`src/rtl/eigen_serializer.sv`:
```
// eigen_serializer: captures a NUM_BYTES result vector and streams it out byte-wise over ready/valid.
// Optional trailing XOR checksum byte when SERIALIZER_CHECKSUM_EN is defined.
module eigen_serializer #(
  parameter int NUM_BYTES = 13
) (
  input  logic                      clk,
  input  logic                      rst,
  input  logic [NUM_BYTES-1:0][7:0] axiid,
  input  logic                      axiiv,
  output logic                      axiir,
  output logic [7:0]                axiod,
  output logic                      axiov,
  input  logic                      axior,
  output logic                      axiol
);
  localparam int IW = $clog2(NUM_BYTES);
  localparam logic [IW-1:0] LAST = IW'(NUM_BYTES - 1);
`ifdef SERIALIZER_CHECKSUM_EN
  typedef enum logic [1:0] {IDLE, SEND, CSUM} state_t;
`else
  typedef enum logic [1:0] {IDLE, SEND} state_t;
`endif
  state_t state, state_n;
  logic [1:0] rst_q;
  logic rst_s_n;
  logic [NUM_BYTES-1:0][7:0] frame;
  logic [IW-1:0] idx;
  logic take;
  // asynchronous assertion, release synchronised to clk
  always_ff @(posedge clk or negedge rst)
    if (!rst) rst_q <= 2'b00;
    else rst_q <= {rst_q[0], 1'b1};
  assign rst_s_n = rst_q[1];
  assign take = axiov && axior;
  always_ff @(posedge clk or negedge rst_s_n)
    if (!rst_s_n) state <= IDLE;
    else state <= state_n;
  always_comb begin
    state_n = state;
    if (state == IDLE && axiiv) state_n = SEND;
`ifdef SERIALIZER_CHECKSUM_EN
    else if (state == SEND && take && idx == LAST) state_n = CSUM;
    else if (state == CSUM && take) state_n = IDLE;
`else
    else if (state == SEND && take && idx == LAST) state_n = IDLE;
`endif
  end
  always_ff @(posedge clk or negedge rst_s_n)
    if (!rst_s_n) begin
      frame <= '0;
      idx   <= '0;
    end else if (state == IDLE) begin
      if (axiiv) begin
        frame <= axiid;
        idx   <= '0;
      end
    end else if (state == SEND && take) begin
      idx <= (idx == LAST) ? '0 : idx + 1'b1;
    end
  assign axiir = (state == IDLE);
  assign axiov = (state != IDLE);
`ifdef SERIALIZER_CHECKSUM_EN
  logic [7:0] csum;
  always_ff @(posedge clk or negedge rst_s_n)
    if (!rst_s_n) csum <= 8'h00;
    else if (state == IDLE && axiiv) csum <= 8'h00;
    else if (state == SEND && take) csum <= csum ^ frame[idx];
  assign axiod = (state == SEND) ? frame[idx] : (state == CSUM) ? csum : 8'h00;
  assign axiol = (state == CSUM);
`else
  assign axiod = (state == SEND) ? frame[idx] : 8'h00;
  assign axiol = (state == SEND) && (idx == LAST);
`endif
endmodule

```
`config.mk`:
```
export PLATFORM = ihp-sg13g2
export DESIGN_NAME = eigen_serializer
export DESIGN_NICKNAME = d
export VERILOG_FILES = /design/src/rtl/eigen_serializer.sv
export SDC_FILE = /design/constraint.sdc
export NUM_CORES = 1
export LEC_CHECK = 0
export ABC_AREA = 1
export BUFFER_PORTS_ARGS = -buffer_cell sg13g2_buf_4
export CORE_UTILIZATION = 55
export CTS_CLUSTER_SIZE = 5
export DETAILED_ROUTE_END_ITERATION = 12
export PLACE_DENSITY = 0.81
export SLEW_MARGIN = 10
export SYNTH_ARGS = -nofsm -noshare
export SYNTH_HDL_FRONTEND = slang
export SYNTH_SLANG_ARGS = --single-unit
```
`constraint.sdc`:
```
create_clock -name clk -period 3 [get_ports clk]
set_input_delay 0 -clock clk [delete_from_list [all_inputs] [get_ports clk]]
set_output_delay 0 -clock clk [all_outputs]
set_load 0.005 [all_outputs]
```
# ---- Word level (Yosys, flattened, before mapping)
# Cells that the tools add are included.
dict set report word_totals {
  input_bits 108
  output_inout_bits 11
  wordCells 41
  reg_bits 112
}
dict set report classes {
  mux 9
  magnitude_cmp 1
  n_addsub 1
  n_reduce_logical 11
  eq_ne 3
}
# op count
set ops {}
lappend ops {{$bmux W8 S4} 1}
lappend ops {{$mux W4} 4}
lappend ops {{$mux W8} 2}
lappend ops {{$reduce_bool A2 Y1} 3}
lappend ops {{$logic_and A1 B1 Y1} 5}
lappend ops {{$lt A4 B5 Y1 const B} 1}
lappend ops {{$add A4 B1 Y4 const B} 1}
lappend ops {{$eq A4 B4 Y1 const B} 1}
lappend ops {{$mux W2} 2}
lappend ops {{$reduce_and A2 Y1} 2}
lappend ops {{$eq A2 B1 Y1 const B} 1}
lappend ops {{$logic_not A2 Y1} 1}
lappend ops {{$ne A2 B2 Y1 const B} 1}

# ---- Longest topological paths before layout
# Gate-level depths: netlist (run 1).
dict set report logic_depth {
  word_depth 6
  depth_mapped 10
  depth_no_buf 8
}

# ---- Worst setup path after synthesis (run 1)
# OpenSTA, ideal clock, no wires.
dict set report synth_path {
  path_type {register -> register}
  start {register state[0]}
  end {register frame[33] (netlist name)}
  arrival_time_ns 0.770
  required_time_ns 2.878
  synth_period_minus_slack_ns 0.891
  path_buffers 3
  path_slack_ns 2.109
  stages_incl_launch_ff 7
  setup_ns 0.122
  path_cell_list {dfrbpq_1 -> inv_4 -> nand2_2 -> buf_4 -> buf_8 -> buf_4 -> mux2_1}
}
dict set report synth_via {
  elab_chain_cells 2
}
# item line_no
set synth_rtl {}
lappend synth_rtl {{from (decl)} 23} ;# state_t state, state_n;
lappend synth_rtl {{from (signal assigned)} 37} ;# else state <= state_n;
lappend synth_rtl {{$logic_not A2 Y1} -}
lappend synth_rtl {{named net axiir} 10} ;# output logic axiir,
lappend synth_rtl {{$reduce_and A2 Y1 (no line)} -}
lappend synth_rtl {{to (signal assigned)} 54} ;# frame <= axiid;
lappend synth_rtl {{to (decl)} 26} ;# logic [NUM_BYTES-1:0][7:0] frame;
# The timed path passes the listed nets, and every way through them passes these cells.
# A chain may end at the register's enable or synchronous reset.

# ---- Worst setup path in the final report (run 1)
dict set report layout_path {
  start {register idx[0]}
  end {output port axiod[1]}
}
dict set report layout_via {
  elab_chain_cells 3
}
# item line_no
set layout_rtl {}
lappend layout_rtl {{from (decl)} 27} ;# logic [IW-1:0] idx;
lappend layout_rtl {{from (signal assigned)} 58} ;# idx <= (idx == LAST) ? '0 : idx + 1'b1;
lappend layout_rtl {{$bmux W8 S4} 71} ;# assign axiod = (state == SEND) ? frame[idx] : 8'h00;
lappend layout_rtl {{$mux W8 (implied by the code)} 71}
lappend layout_rtl {{$mux W8} 71}
lappend layout_rtl {{to (decl)} 11} ;# output logic [7:0] axiod,
# Every way passes these cells. The select of a mux whose other input is x is not followed.

==> impl_metrics.toml, run 1 <==
[die]
core_area_um2 = 17780
die-area_um2 = 28870
initial_core_util = 0.5631
taps = 0
fp.dieH_um = 169.9
fp-row-count = 35
die_w_um = 169.9
num_io_pins = 119

[global_routing]
grt_pass1_wl_um = 34680
antenna_found_initial = 0
grt_max_degree = 17
gr-total-overflow = 0
grt_usage = 0.1077
grt_pass1_vias = 4872

[sta]
final_hold_viol_count = 0
min_period_over_period = 0.6025
setup-violations-final = 0
rsz0062_at_grt = "false"
fin_hold_ws_ns = 0.1945
layout_min_cycle_time_ns = 1.808
drv_slew = 0
worst_slew_pin_slew_ns = 0.2626
clock.fmax_mhz = 553.2
setup_tns_ns = 0
fin_skew_ns = 0.005111
relSlewSlack = 0.8953
fanout_violations = 1

[route]
first_pass_iters = 4
vias_per_cell = 6.066
remaining_drc_errors = 0
wl_um = 22560
num_vias = 4713
routedWlPerCell_um = 29.03
antenna_left = 0
drtIter0Drc = 250

[cells_and_area]
final_util = 0.7731
n_antenna_cell = 0
nNetsFinal = 886
fillers = 663
syn2layout_area_growth_pct = 37.30
drive_gt1_frac = 0.2149

[logic_synthesis]
ys_types = 26
synth.avg_cell_area_um2 = 19.75
ys_ff_latch = 111
yosysWarnings = 1
synth_cells = 507
ys_seq_area_frac = 0.5431
synth_fp_nets = 615
syn-cell-area_um2 = 10010

[power_and_ir_drop]
sequentialPowerShare = 0.561
power.density_nw_per_um2 = 426.3
power_mw = 5.860
leakage_nw = 392.0
comb_power_share = 0.311
cell_internal_pwr_mw = 4.370
clkPwrFrac = 0.128
ir_worst_vdd_mv = 6.018
switching_share = 0.2542
p_sw_mw = 1.489

[critical_path]
crit_path_end_kind = "output port"
cp.required_ns = 3.00
reg2reg_depth = 6
worstPathMaxFanout = 8
arrival_ns = 1.81
path_class = "flop to output port"
start_kind = "flop"

[worst_hold_path]
hp-class = "flop to flop"
worstHoldPathCells = 0

[status]
violations = "fanout limit"
status = "complete, but fails checks"

[clock_tree]
clk_path_buf_depth = 2
cts_tree = "built"
clkSlewWorstSetupHoldPaths_ns = 0.04
cts_resized = 0
cts_root_buf = "buf_4"
clock_sinks = 111
cts_buffers = 17
clock_latency_ns = 0.34
htreeDepth = 4

[job]
cap_violations = 0

[placed_design]
port-buffer-count = 118
place_hpwl_um = 15740
gp_congestion = 0.5065
-- cell usage in the layout (no fill, tap or decap), drive strengths merged --
cell type / netlist / routed
a21oi: 28 / 28
a22oi: 1 / 1
buf: 32 / 193
dfrbpq: 111 / 111
dlygate4sd3: 0 / 108
inv: 18 / 19
mux2: 96 / 96
nand2: 84 / 84
nand3: 45 / 45
nand4: 2 / 2
nor2: 48 / 48
nor2b: 22 / 22
nor3: 8 / 8
o21ai: 10 / 10
tiehi: 1 / 1
xnor2: 1 / 1
-- timing repair --
action	CTS	global route
hold buffers	108	0
setup buffers	0	0
hold endpoints to repair	109	0
-- worst paths after layout --
| kind | from | endpoint | slack (ns) |
|---|---|---|---|
| min in group asynchronous | rst | rst_q[0] | 0.20 |
| worst max register to register | state[0] | frame[93] | 1.53 |
| worst min-delay path | rst_q[0] | rst_q[1] | 0.19 |
| worst max-delay path | idx[0] | axiod[1] | 1.19 |
| worst min register to register | rst_q[0] | rst_q[1] | 0.19 |
| max in group asynchronous | rst_q[1] | frame[19] | 1.74 |
-- Yosys cell counts --
cell type	n	area (um2)
a21oi_2	4	58.06
nand3_1	45	408.2
dfrbpq_1	111	5438
inv_8	1	18.14
nor2_2	9	97.98
nor3_2	1	16.33
buf_16	2	90.72
nor2b_1	22	199.6
inv_1	11	59.88
buf_8	10	235.9
nand4_1	2	21.77
o21ai_1	10	90.72
nor2_1	39	283.0
nand2_1	73	529.8
inv_4	3	32.66
mux2_1	96	1742
a22oi_1	1	10.85
nor3_1	7	63.50
tiehi	1	7.258
buf_2	9	81.65
nand2_2	11	119.8
a21oi_1	24	217.7
buf_1	1	7.258
inv_2	3	21.77
xnor2_1	1	14.52
buf_4	10	145.2
-- per-layer routing --
layer	wire length, um	part of all wire	GRT usage	up-vias
Metal3	8633	0.38	0.1455	178
Metal2	12640	0.56	0.2993	2208
Metal4	1281	0.057	0.004113	0
Metal5	0	0	0	-
Metal1	-	-	-	2327
-- worst max-delay path: stages, from the launching register on --
cell	delay, ns
dfrbpq_1	0.24
buf_1	0.19
nor2_2	0.21
buf_1	0.21
inv_8	0.06
nor3_1	0.11
nor2_1	0.06
nand2_1	0.05
nand2_1	0.08
nor2_1	0.13
buf_4	0.13
-- kinds of logic after synthesis --
group	count (synthesis)	synth area share
mux	96	0.1740
flops	111	0.5431
simple gates	209	0.1738
compound gates	39	0.03769
buf+inv	50	0.06923
xor+xnor	1	0.001450
other cells	1	0.0007249
-- final cells by class --
| class | count | area, um2 | share of cell area |
|---|---|---|---|
| inverters | 18 | 132.5 | 0.009636 |
| repair buffers | 284 | 3897 | 0.2835 |
| clock inverters | 1 | 5.443 | 0.0003960 |
| multi-input cells | 345 | 3874 | 0.2818 |
| flip-flops and latches | 111 | 5438 | 0.3956 |
| tie cells | 1 | 7.258 | 0.0005280 |
| clock buffers | 17 | 391.9 | 0.02851 |
-- through the flow --
step                cells  setup slack, ns  cell area [um2]
global placement      651            1.634            11580
global route          777            1.070            13750
CTS                   777            1.227            13750
finish                777            1.192            13750
detailed placement    651            1.589            11580
floorplan             507           0.7802            10010
-- power by group through the flow --
stage / clock network [mW] / logic, mW / registers (mW)
5_1_grt: 0.806 / 1.98 / 3.35
6_report: 0.751 / 1.82 / 3.29
3_5_place_dp: 0 / 1.67 / 3.29
3_3_place_gp: 0 / 1.63 / 3.29
4_1_cts: 0.752 / 1.77 / 3.28
2_1_floorplan: 0 / 1.35 / 3.18
-- flip-flops by register name, summed over array words and instances, names as in the netlist --
name,count
idx,4
rst_q,2
frame,104
state,1
No activity file was read; power rests on OpenSTA's default activity.
==> inputs of run 2 (changes only) <==
==> constraint.sdc (replaced) <==
create_clock -name clk -period 1.8 [get_ports clk]
set_input_delay 0 -clock clk [delete_from_list [all_inputs] [get_ports clk]]
set_output_delay 0 -clock clk [all_outputs]
set_load 0.005 [all_outputs]
==> impl_metrics.toml, run 2 (synthesis gave the netlist of run 1 again) <==
[route]
antenna_left = 0
num_vias = 4799
remaining_drc_errors = 0
drtIter0Drc = 402
routedWlPerCell_um = 28.83
vias_per_cell = 5.976
first_pass_iters = 4
wl_um = 23150

[placed_design]
place_hpwl_um = 16370
gp_congestion = 0.5091
port-buffer-count = 118
place_ws_ns = 0.3352
dpl-instance-area_um2 = 11700

[critical_path]
cp.required_ns = 1.80
start_kind = "flop"
path_class = "flop to output port"
arrival_ns = 1.67
crit_path_end_kind = "output port"
worstPathMaxFanout = 8

[sta]
rsz0062_at_grt = "false"
setup-violations-final = 0
setup_ws_ns = 0.1267
worst_slew_pin_slew_ns = 0.2529
layout_min_cycle_time_ns = 1.673
fin_skew_ns = 0.01077
min_period_over_period = 0.9296
drv_slew = 0
fanout_violations = 1
clock.fmax_mhz = 597.6
relSlewSlack = 0.8991
final_hold_viol_count = 0
setup_tns_ns = 0

[power_and_ir_drop]
power.density_nw_per_um2 = 713.6
clkPwrFrac = 0.137
p_sw_mw = 2.565
comb_power_share = 0.311
cell_internal_pwr_mw = 7.419
ir_worst_vdd_mv = 9.203
leakage_nw = 386.4
switching_share = 0.2569
sequentialPowerShare = 0.552

[die]
die-area_um2 = 28870
initial_core_util = 0.5631
core_area_um2 = 17780
fp.dieH_um = 169.9
taps = 0
fp-row-count = 35
num_io_pins = 119
die_w_um = 169.9

[clock_tree]
clk_path_buf_depth = 2
clock_latency_ns = 0.34
cts_tree = "built"
htreeDepth = 4
cts_resized = 0
cts_setup_buffers = 0
cts_root_buf = "buf_4"
clkSlewWorstSetupHoldPaths_ns = 0.04
cts_hold_buf = 110
clock_sinks = 111
cts_buffers = 17

[cells_and_area]
mostFrequentLayoutCell = "buf_4"
fin_area_um2 = 13990
largestRegisters = "frame: 104 flops, idx: 4 flops, rst_q: 2 flops"
final_cell_mix = "buf_4 (119), dfrbpq_1 (110), dlygate4sd3_1 (110)"
syn2layout_area_growth_pct = 39.74
fillers = 628
drive_gt1_frac = 0.2142
top_register = "frame"
n_antenna_cell = 0
nNetsFinal = 898
largest_reg_flops = 104

[status]
status = "complete, but fails checks"
violations = "fanout limit"

[global_routing]
gr-total-overflow = 0
grt_pass1_vias = 5141
grt_usage = 0.1126
grt_max_degree = 17
antenna_found_initial = 0
grt_pass1_wl_um = 36270

[worst_hold_path]
hp-class = "input pin to flop"

[job]
cap_violations = 0
## run 2: cell types whose count changed in the layout (fill, tap and decap cells not counted)
cell           previous run  this run
buf_1                    58        78
buf_2                     0         2
buf_8                    16        18
dfrbpq_1                111       110
dfrbpq_2                  0         1
dlygate4sd3_1           108       110
## run 2: layout make-up
type | count | area (um2) | share of cell area
Multi-Input combinational cell | 345 | 3874 | 0.2769
Clock inverter | 1 | 5.443 | 0.0003891
Clock buffer | 31 | 493.5 | 0.03527
Tie cell | 1 | 7.258 | 0.0005187
Timing Repair Buffer | 296 | 4039 | 0.2887
Inverter | 18 | 132.5 | 0.009467
Sequential cell | 111 | 5440 | 0.3888
## run 2: power by group through the flow
stage | Clock (mW) | Combinational (mW) | Sequential, mW
final | 1.37 | 3.11 | 5.51
after global routing | 1.47 | 3.38 | 5.60
after CTS | 1.37 | 3.01 | 5.49
after detailed placement | 0 | 2.82 | 5.51
after global placement | 0 | 2.75 | 5.51
after floorplan | 0 | 2.25 | 5.29
## run 2: through the flow
step / util / hold slack [ns] / power [mW] / instances
after floorplan: - / 0.09701 / 7.542 / 507
after global placement: 0.6573 / 0.1768 / 8.253 / 660
after detailed placement: 0.6578 / 0.1767 / 8.338 / 661
after CTS: 0.7868 / 0.06193 / 9.872 / 803
after global routing: 0.7868 / 0.06969 / 10.45 / 803
final: 0.7868 / 0.1126 / 9.984 / 803
## run 2: worst paths after layout
check                           startpoint   endpoint  slack [ns]  cells after the start
worst max-delay path                idx[1]   axiod[5]        0.13                      9
worst min-delay path                 axiiv  frame[44]        0.11                      4
worst max register to register    state[0]   frame[3]        0.29                      6
worst min register to register    rst_q[0]   rst_q[1]        0.20                      0
max in group asynchronous         rst_q[1]   frame[7]        0.86                      3
min in group asynchronous              rst   rst_q[1]        0.21                      2
## run 2: routing by layer
layer	wire (um)	global-route usage
Metal5	0	0
Metal3	9209	0.1578
Metal2	12560	0.3060
Metal4	1379	0.004271
## run 2: critical path, stage by stage (launching register included)
cell and delay (ns):
dfrbpq_1 0.28, buf_1 0.21, nand2_2 0.16, buf_1 0.17, nor2b_1 0.13, a21oi_1 0.06, nand2_1 0.07, a21oi_2 0.07
nor2_2 0.07, buf_4 0.10
